### src/rtl/mod_counter.sv
// Parametrised up/down modulo counter with programmable inclusive limit, wrap/saturate/one-shot
// overflow modes, a terminal-count pulse, a sticky overflow flag and a one-shot busy indication.
module mod_counter #(
  parameter int unsigned WIDTH = 8
) (
  input  logic             clk,
  input  logic             asyn_rst_n,
  input  logic             clr,
  input  logic             load,
  input  logic [WIDTH-1:0] data_in,
  input  logic             en,
  input  logic             up_dn,
  input  logic [1:0]       mode,
  input  logic [WIDTH-1:0] max_val,
  output logic [WIDTH-1:0] counter,
  output logic             tc,
  output logic             ovf,
  output logic             busy
);

  localparam logic [1:0] ModeWrap    = 2'b00;
  localparam logic [1:0] ModeSat     = 2'b01;
  localparam logic [1:0] ModeOneShot = 2'b10;

  typedef enum logic [1:0] {
    StIdle,
    StRun,
    StDone
  } state_e;

  state_e           state_q, state_d;
  logic [WIDTH-1:0] cnt_q, cnt_d;
  logic             tc_q, tc_d;
  logic             ovf_q, ovf_d;

  logic             one_shot;
  logic             at_bound;
  logic [WIDTH-1:0] load_val;
  logic [WIDTH-1:0] cnt_inc;
  logic [WIDTH-1:0] cnt_dec;

  assign one_shot = (mode == ModeOneShot);

  // >= catches max_val being lowered below the current count.
  assign at_bound = up_dn ? (cnt_q >= max_val) : (cnt_q == '0);
  assign load_val = (data_in > max_val) ? max_val : data_in;
  assign cnt_inc  = cnt_q + {{(WIDTH-1){1'b0}}, 1'b1};
  assign cnt_dec  = cnt_q - {{(WIDTH-1){1'b0}}, 1'b1};

  always_comb begin
    cnt_d   = cnt_q;
    tc_d    = 1'b0;
    ovf_d   = ovf_q;
    state_d = one_shot ? state_q : StIdle;

    if (clr) begin
      cnt_d   = '0;
      ovf_d   = 1'b0;
      state_d = StIdle;
    end else if (load) begin
      cnt_d   = load_val;
      state_d = StIdle;
    end else if (en) begin
      if (one_shot && (state_q == StDone)) begin
        cnt_d = cnt_q;
      end else if (at_bound) begin
        tc_d  = 1'b1;
        ovf_d = 1'b1;
        unique case (mode)
          ModeSat:     cnt_d = cnt_q;
          ModeOneShot: state_d = StDone;
          // ModeWrap and the reserved encoding both wrap.
          default:     cnt_d = up_dn ? '0 : max_val;
        endcase
      end else begin
        cnt_d = up_dn ? cnt_inc : cnt_dec;
        if (one_shot) begin
          state_d = StRun;
        end
      end
    end
  end

  always_ff @(posedge clk or negedge asyn_rst_n) begin
    if (!asyn_rst_n) begin
      state_q <= StIdle;
      cnt_q   <= '0;
      tc_q    <= 1'b0;
      ovf_q   <= 1'b0;
    end else begin
      state_q <= state_d;
      cnt_q   <= cnt_d;
      tc_q    <= tc_d;
      ovf_q   <= ovf_d;
    end
  end

  assign counter = cnt_q;
  assign tc      = tc_q;
  assign ovf     = ovf_q;
  assign busy    = (state_q == StRun);

  logic unused_mode;
  assign unused_mode = (mode == ModeWrap);

endmodule

### config.mk
export PLATFORM = asap7
export DESIGN_NAME = mod_counter
export DESIGN_NICKNAME = d
export VERILOG_FILES = /design/src/rtl/mod_counter.sv
export SDC_FILE = /design/constraint.sdc
export NUM_CORES = 1
export LEC_CHECK = 0
export CORE_MARGIN = 0.75
export CORE_UTILIZATION = 60
export CORNER = TC
export CTS_BUF_LIST = BUFx8_ASAP7_75t_R
export CTS_CLUSTER_DIAMETER = 40
export DETAILED_ROUTE_END_ITERATION = 10
export DONT_BUFFER_PORTS = 1
export PLACE_DENSITY_LB_ADDON = 0.08
export SYNTH_ARGS = -nofsm -noshare
export SYNTH_HDL_FRONTEND = slang
export SYNTH_SLANG_ARGS = --single-unit
### constraint.sdc
# times in ps, capacitances in fF
create_clock -name clk -period 615 [get_ports clk]
set_clock_uncertainty 10 [all_clocks]
set_input_delay 61.5 -clock clk [delete_from_list [all_inputs] [get_ports clk]]
set_output_delay 61.5 -clock clk [all_outputs]
set_load 1 [all_outputs]
==> qor.yml, run 1 <==
status: "completed"
io_pins: 35
vias_per_cell: 7.653
die_area_um2: 59.83
wl_per_cell_um: 1.964
top_layer_used: "M5"
wl_m2_um: 152
wirelength_um: 493
reg2regPathDepth: 8
syn_inst: 202
worstSetupPathType: "reg2reg"
setup_ws_ps: 247.0
coreArea_um2: 36.89
cts_tree: "done"
syn_to_final_growth_pct: 6.688
fmax_ghz: 2.717
layout_commonest_cell: "INVx1"
post_dp_cell_area_um2: 24.04
dieWidth_um: 7.735
holdWs_ps: 11.67
min_period_over_period: 0.5984
synth_cell_type_count: 33
grt_pass1_vias: 1769
root_buffer: "BUFx8"
min_period_ps: 368.0
hold_path_class: "in2async"
postCtsSetupBuffers: 0
drtIter0Drc: 22
cts-htree-levels: 1
dpl.cell_count: 245
maxSlewViolCount: 0
clkTransAtPathRegs_ps: 12
dr_wl_m3_um: 254
finalSetupViolCount: 0
cts_sinks: 12
max_cap_viol_count: 0
fin_nets: 233
crit_path_max_fanout: 9
ctsResizeCount: 0
nFillCells: 190
tns_ps: 0
routabilityCongestion: 0.5357
seq_area_frac_synth: 0.1950
port_buffers: 0
cellPowerDensity_nw_per_um2: 4145
num_vias: 1921
dr_wl_m4_um: 62
grt_usage: 0.1051
dp_hpwl_um: 389.6
synth-seq-cells: 12
finalHoldViolCount: 0
maxSlewHeadroom: 0.7260
grt_overflow_total: 0
drive_gt1_frac: 0.3043
worstMarginPinSlew_ps: 87.70
first_pass_iters: 4
finalInstanceArea_um2: 24.89
rsz0062_at_grt: "no"
ys_warn_count: 1
cp-end-kind: "register"
final_cell_mix: "INVx1 (27), AO21x1 (21)"
antennaDiodeCount: 0
layout.cells.non_filler: 251
power.total_mw: 0.1032
ir_drop_uv: 1551
grt_max_degree: 18
p_leak_nw: 16.73
reg2reg_to: "counter[6]"
initial_utilization: 0.6324
hold_buffers: 1
place_ws_ps: 253.2
grt_first_pass_wirelength_um: 802
syn_avg_cell_area_um2: 0.1155
drc: 0
numCtsBuffers: 3
core.rowCount: 22
r2r-start: "counter[0]"
ant_nets: 0
worst_ep_arrival_time_ps: 397
clock_latency_ps: 43
crit_required_ps: 644
r2r_slack_ps: 247
final_core_util: 0.6747
syn_area_um2: 23.33
startpoint_type: "register"
die_y_um: 7.735
clockBufferDepth: 2
-- layout make-up --
cell class / instances / area [um2] / area share
clock buffer: 4 / 0.6998 / 0.02812
inverter: 29 / 1.312 / 0.05272
multi-input combinational: 148 / 16.37 / 0.6579
sequential: 12 / 4.549 / 0.1828
tap: 44 / 1.283 / 0.05155
tie: 12 / 0.5249 / 0.02109
timing repair buffer: 2 / 0.1458 / 0.005858
-- Yosys cell counts, drive strengths merged --
cell / number / area share
AND2: 11 / 0.041
AND3: 5 / 0.019
AND4: 5 / 0.022
AND5: 4 / 0.020
AO21: 21 / 0.079
AO22: 4 / 0.023
AO221: 3 / 0.019
AO32: 6 / 0.030
AOI21: 4 / 0.020
AOI211: 3 / 0.023
BUF: 12 / 0.045
DFFASRHQN: 12 / 0.20
FA: 1 / 0.0088
INV: 29 / 0.056
MAJ: 4 / 0.023
NAND2: 12 / 0.045
NOR2: 7 / 0.026
OA21: 6 / 0.026
OA211: 7 / 0.035
OA22: 4 / 0.025
OAI21: 1 / 0.0050
OR2: 4 / 0.015
OR3: 12 / 0.045
OR4: 3 / 0.013
OR5: 2 / 0.010
TIEHI: 1 / 0.0019
XNOR2: 8 / 0.055
XOR2: 11 / 0.076
-- cell families after synthesis --
group	Yosys count	share of synthesized area
DFF	12	0.1950
and+or+nand+nor	65	0.2563
xor gates and xnor gates	19	0.1306
other	1	0.001875
AOI/OAI and AO/OA	59	0.2838
buffers and inverters	41	0.1013
adders and majority gates	5	0.03125
-- per-layer routing --
metal | vias up | GRT usage
M2 | 1014 | 0.2154
M1 | 709 | -
M4 | 24 | 0.02491
M5 | 0 | 0.03759
M6 | 0 | 0
M7 | - | 0
M3 | 174 | 0.2293
-- power breakdown --
group          switching, mW  internal [mW]
sequential           0.00614         0.0193
clock                0.00872         0.0219
combinational         0.0205         0.0265
total                 0.0353         0.0678
-- sequential cells by signal, indices dropped and copies added, names as in the netlist --
name,count
counter,8
state_q,2
ovf,1
tc,1
-- critical path, cell delays in order, from the launching register on --
cell         delay, ps
DFFASRHQNx1         88
FAx1                54
INVx1               23
AND5x1              43
AO21x1              22
XNOR2x2             35
OA211x2             31
OA22x2              26
AO32x1              29
-- how the worst max path moves through the flow --
stage,to,depth (start not counted),from,slack (ps)
global route,counter[6],8,counter[0],241
finish,counter[6],8,counter[0],247
CTS,counter[6],8,counter[0],251
detailed placement,counter[6],8,counter[0],253
global placement,counter[6],8,counter[0],260
floorplan,counter[6],8,counter[0],269
Note: power is estimated with default switching activity, not from simulation.
==> inputs of run 2 (changes only) <==
==> constraint.sdc (replaced) <==
# times in ps, capacitances in fF
create_clock -name clk -period 352 [get_ports clk]
set_clock_uncertainty 10 [all_clocks]
set_input_delay 35.2 -clock clk [delete_from_list [all_inputs] [get_ports clk]]
set_output_delay 35.2 -clock clk [all_outputs]
set_load 1 [all_outputs]
==> run 2 against run 1 <==
  * First-iteration DRC count grew 120%
  * Largest power group unchanged
  * Fmax grew 11%
  * Critical path depth is the same
  * Register-to-register slack lost 230 ps
  * Highest routed layer unchanged
  * Wire length grew 3.7%
  * Non-clock buffer count grew 10
  * Utilization grew 1.7 points
==> qor.yml, run 2 (synthesis gave the netlist of run 1 again) <==
ant_nets: 0
p_clk_frac: 0.251
p_int_mw: 0.1131
first_pass_iters: 2
crit_path_max_fanout: 4
min_period_over_period: 0.9428
grt_usage: 0.1113
rsz0062_at_grt: "no"
hold_buffers: 6
nFillCells: 200
cts-htree-levels: 1
layout_commonest_cell: "INVx1"
io_pins: 35
vias_per_cell: 7.477
fin_nets: 243
max_cap_viol_count: 0
power.switching_mw: 0.06303
comb_power_share: 0.513
swShare: 0.3578
drtIter0Drc: 49
root_buffer: "BUFx8"
final_core_util: 0.6921
cellPowerDensity_nw_per_um2: 6900
core.rowCount: 22
clkTransAtPathRegs_ps: 12
antennaDiodeCount: 0
finalHoldViolCount: 0
multi_input_area_um2: 16.37
power.total_mw: 0.1762
p_leak_nw: 17.57
numCtsBuffers: 3
initial_utilization: 0.6324
wirelength_um: 511
ctsResizeCount: 0
grt_overflow_total: 0
finalSetupViolCount: 0
clockBufferDepth: 2
worstSetupPathType: "reg2reg"
worst_ep_arrival_time_ps: 359
drc: 0
routabilityCongestion: 0.5308
final_cell_mix: "INVx1 (27), AO21x1 (21)"
cts_tree: "done"
cts_sinks: 12
setup_ws_ps: 20.14
die_y_um: 7.735
grt_max_degree: 18
dp_hpwl_um: 398.4
wl_per_cell_um: 1.965
port_buffers: 0
tns_ps: 0
status: "completed"
startpoint_type: "register"
r2r_slack_ps: 20
seq_area_um2: 4.549
clock_latency_ps: 43
sequentialPowerShare: 0.237
worstMarginPinSlew_ps: 91.26
place_ws_ps: 20.63
syn_to_final_growth_pct: 9.438
holdWs_ps: 1.493
cp-end-kind: "register"
maxSlewViolCount: 0
coreArea_um2: 36.89
drive_gt1_frac: 0.3333
largest_register_ffs: 8
maxSlewHeadroom: 0.7148
grt_pass1_vias: 1771
hold_path_class: "in2async"
die_area_um2: 59.83
num_vias: 1944
min_period_ps: 331.9
grt_first_pass_wirelength_um: 828
ir_drop_uv: 2309
postCtsSetupBuffers: 0
crit_required_ps: 379
fmax_ghz: 3.013
dieWidth_um: 7.735
run 2: final cells by class:
| cell class | instances | area share |
|---|---|---|
| multi-input cells | 148 | 0.6413 |
| inverters | 29 | 0.05140 |
| repair buffers | 12 | 0.03769 |
| clock buffers | 3 | 0.02056 |
| flip-flops and latches | 12 | 0.1782 |
| well taps | 44 | 0.05026 |
| tie cells | 12 | 0.02056 |
run 2: stage by stage:
stage	instances	instance area, um2
2_1_floorplan	213	23.81
3_3_place_gp	251	24.57
3_5_place_dp	251	24.57
4_1_cts	260	25.53
5_1_grt	260	25.53
6_report	260	25.53
run 2: power by group through the flow:
stage / registers [mW] / clock network (mW) / logic, mW
floorplan: 0.0382 / 0 / 0.0859
global placement: 0.0420 / 0 / 0.0864
detailed placement: 0.0421 / 0 / 0.0871
CTS: 0.0415 / 0.0437 / 0.0898
global route: 0.0422 / 0.0453 / 0.0940
finish: 0.0417 / 0.0441 / 0.0903
run 2: worst paths after layout:
check                      cells after the start  startpoint          to
min reg2reg                                    2         ovf         ovf
max                                            8  counter[0]  counter[6]
min                                            2  asyn_rst_n  counter[1]
min in group clk                               2     mode[1]  state_q[0]
max in group asynchronous                      2  asyn_rst_n  counter[7]
max reg2reg                                    8  counter[0]  counter[6]
run 2: worst max-delay path: stages (launching register included):
cell         delay, ps
DFFASRHQNx1         66
FAx1                40
INVx1               22
AND5x1              44
AO21x1              22
XNOR2x2             35
OA211x2             31
OA22x2              26
AO32x1              28
run 2: routing by layer:
layer / wire length, um / part of all wire / track usage / up-vias
M1: - / - / - / 728
M2: 158 / 0.31 / 0.2368 / 1027
M3: 263 / 0.51 / 0.2442 / 160
M4: 70 / 0.14 / 0.02562 / 29
M5: 19 / 0.037 / 0.02857 / 0
M6: 0 / 0 / 0 / 0
M7: 0 / 0 / 0 / -
==> inputs of run 3 (changes only) <==
--- a/config.mk
+++ b/config.mk
@@ -6,7 +6,7 @@
 export NUM_CORES = 1
 export LEC_CHECK = 0
 export CORE_MARGIN = 0.75
-export CORE_UTILIZATION = 60
+export CORE_UTILIZATION = 50
 export CORNER = TC
 export CTS_BUF_LIST = BUFx8_ASAP7_75t_R
 export CTS_CLUSTER_DIAMETER = 40
==> run 3 against run 2 <==
  * Power up 0.12%
  * Sequential cell count unchanged
  * First-iteration DRC count down 35%
==> qor.yml, run 3 (synthesis gave the netlist of run 1 again) <==
status: "completed"
hold_path_class: "in2async"
dieWidth_um: 8.330
p_leak_nw: 17.74
maxSlewHeadroom: 0.7080
nFillCells: 271
cts_tree: "done"
root_buffer: "BUFx8"
worstSetupPathType: "reg2reg"
ctsResizeCount: 0
min_period_ps: 330.0
holdWs_ps: 0.8654
startpoint_type: "register"
coreArea_um2: 45.93
syn_to_final_growth_pct: 10.56
initial_utilization: 0.5079
first_pass_iters: 4
wl_per_cell_um: 2.082
cellPowerDensity_nw_per_um2: 6838
die_area_um2: 69.39
drive_gt1_frac: 0.3364
dp_hpwl_um: 439.5
ant_nets: 0
port_buffers: 0
finalSetupViolCount: 0
clock_latency_ps: 43
num_vias: 1977
core.rowCount: 25
max_cap_viol_count: 0
antennaDiodeCount: 0
clkTransAtPathRegs_ps: 12
maxSlewViolCount: 0
crit_path_max_fanout: 4
tns_ps: 0
wirelength_um: 556
finalHoldViolCount: 0
hold_buffers: 6
grt_overflow_total: 0
worst_ep_arrival_time_ps: 357
grt_max_degree: 18
cts-htree-levels: 1
min_period_over_period: 0.9376
vias_per_cell: 7.404
crit_required_ps: 379
drc: 0
clockBufferDepth: 2
largest_register_ffs: 8
fmax_ghz: 3.030
routabilityCongestion: 0.5408
io_pins: 35
layout_commonest_cell: "INVx1"
grt_usage: 0.1009
rsz0062_at_grt: "no"
worstMarginPinSlew_ps: 93.45
grt_pass1_vias: 1808
fin_nets: 244
ir_drop_uv: 1724
numCtsBuffers: 3
cp-end-kind: "register"
postCtsSetupBuffers: 0
drtIter0Drc: 32
grt_first_pass_wirelength_um: 869
cts_sinks: 12
final_cell_mix: "INVx1 (27), AO21x1 (21)"
die_y_um: 8.330
run 3: cell count changes in the layout (fill, tap and decap cells not counted):
cell,delta
BUFx3,+1
run 3: final timing paths:
kind                       slack (ps)    endpoint        from  cells past startpoint
max                                22  counter[6]  counter[0]                      8
min                               0.9  counter[1]  asyn_rst_n                      2
max reg2reg                        22  counter[6]  counter[0]                      8
min reg2reg                        66         ovf         ovf                      2
max in group asynchronous         317  counter[6]  asyn_rst_n                      2
min in group clk                    3  state_q[0]     mode[1]                      2
run 3: layout make-up:
class / count / area [um2] / area share
Inverter: 29 / 1.312 / 0.05088
Clock buffer: 3 / 0.5249 / 0.02035
Multi-Input combinational cell: 148 / 16.37 / 0.6348
Timing Repair Buffer: 13 / 1.050 / 0.04070
Tie cell: 12 / 0.5249 / 0.02035
Sequential cell: 12 / 4.549 / 0.1764
Tap cell: 50 / 1.458 / 0.05653
run 3: worst max-delay path: stages, from the launching register on:
cell,delay (ps)
DFFASRHQNx1,67
FAx1,40
INVx1,21
AND5x1,43
AO21x1,22
XNOR2x2,35
OA211x2,31
OA22x2,26
AO32x1,29
run 3: routing by layer:
metal | share of wire | global-route usage | wire, um | vias up
M2 | 0.34 | 0.2167 | 188 | 1065
M4 | 0.11 | 0.02485 | 63 | 25
M5 | 0.041 | 0.02866 | 23 | 0
M6 | 0 | 0 | 0 | 0
M1 | - | - | - | 730
M3 | 0.50 | 0.2164 | 280 | 157
M7 | 0 | 0 | 0 | -
run 3: where the power goes:
group	internal, mW	switching [mW]
clock	0.0289	0.0145
sequential	0.0338	0.00829
combinational	0.0509	0.0400
run 3: metrics by stage:
step           setup WS [ps]  instances    util  power [mW]  cell area (um2)
2_1_floorplan          6.000        213       -      0.1241            23.81
3_3_place_gp           23.06        258  0.5406      0.1297            24.83
3_5_place_dp           21.55        258  0.5406      0.1305            24.83
4_1_cts                22.96        267  0.5616      0.1757            25.79
5_1_grt                13.80        267  0.5616      0.1822            25.79
6_report               21.98        267  0.5616      0.1764            25.79
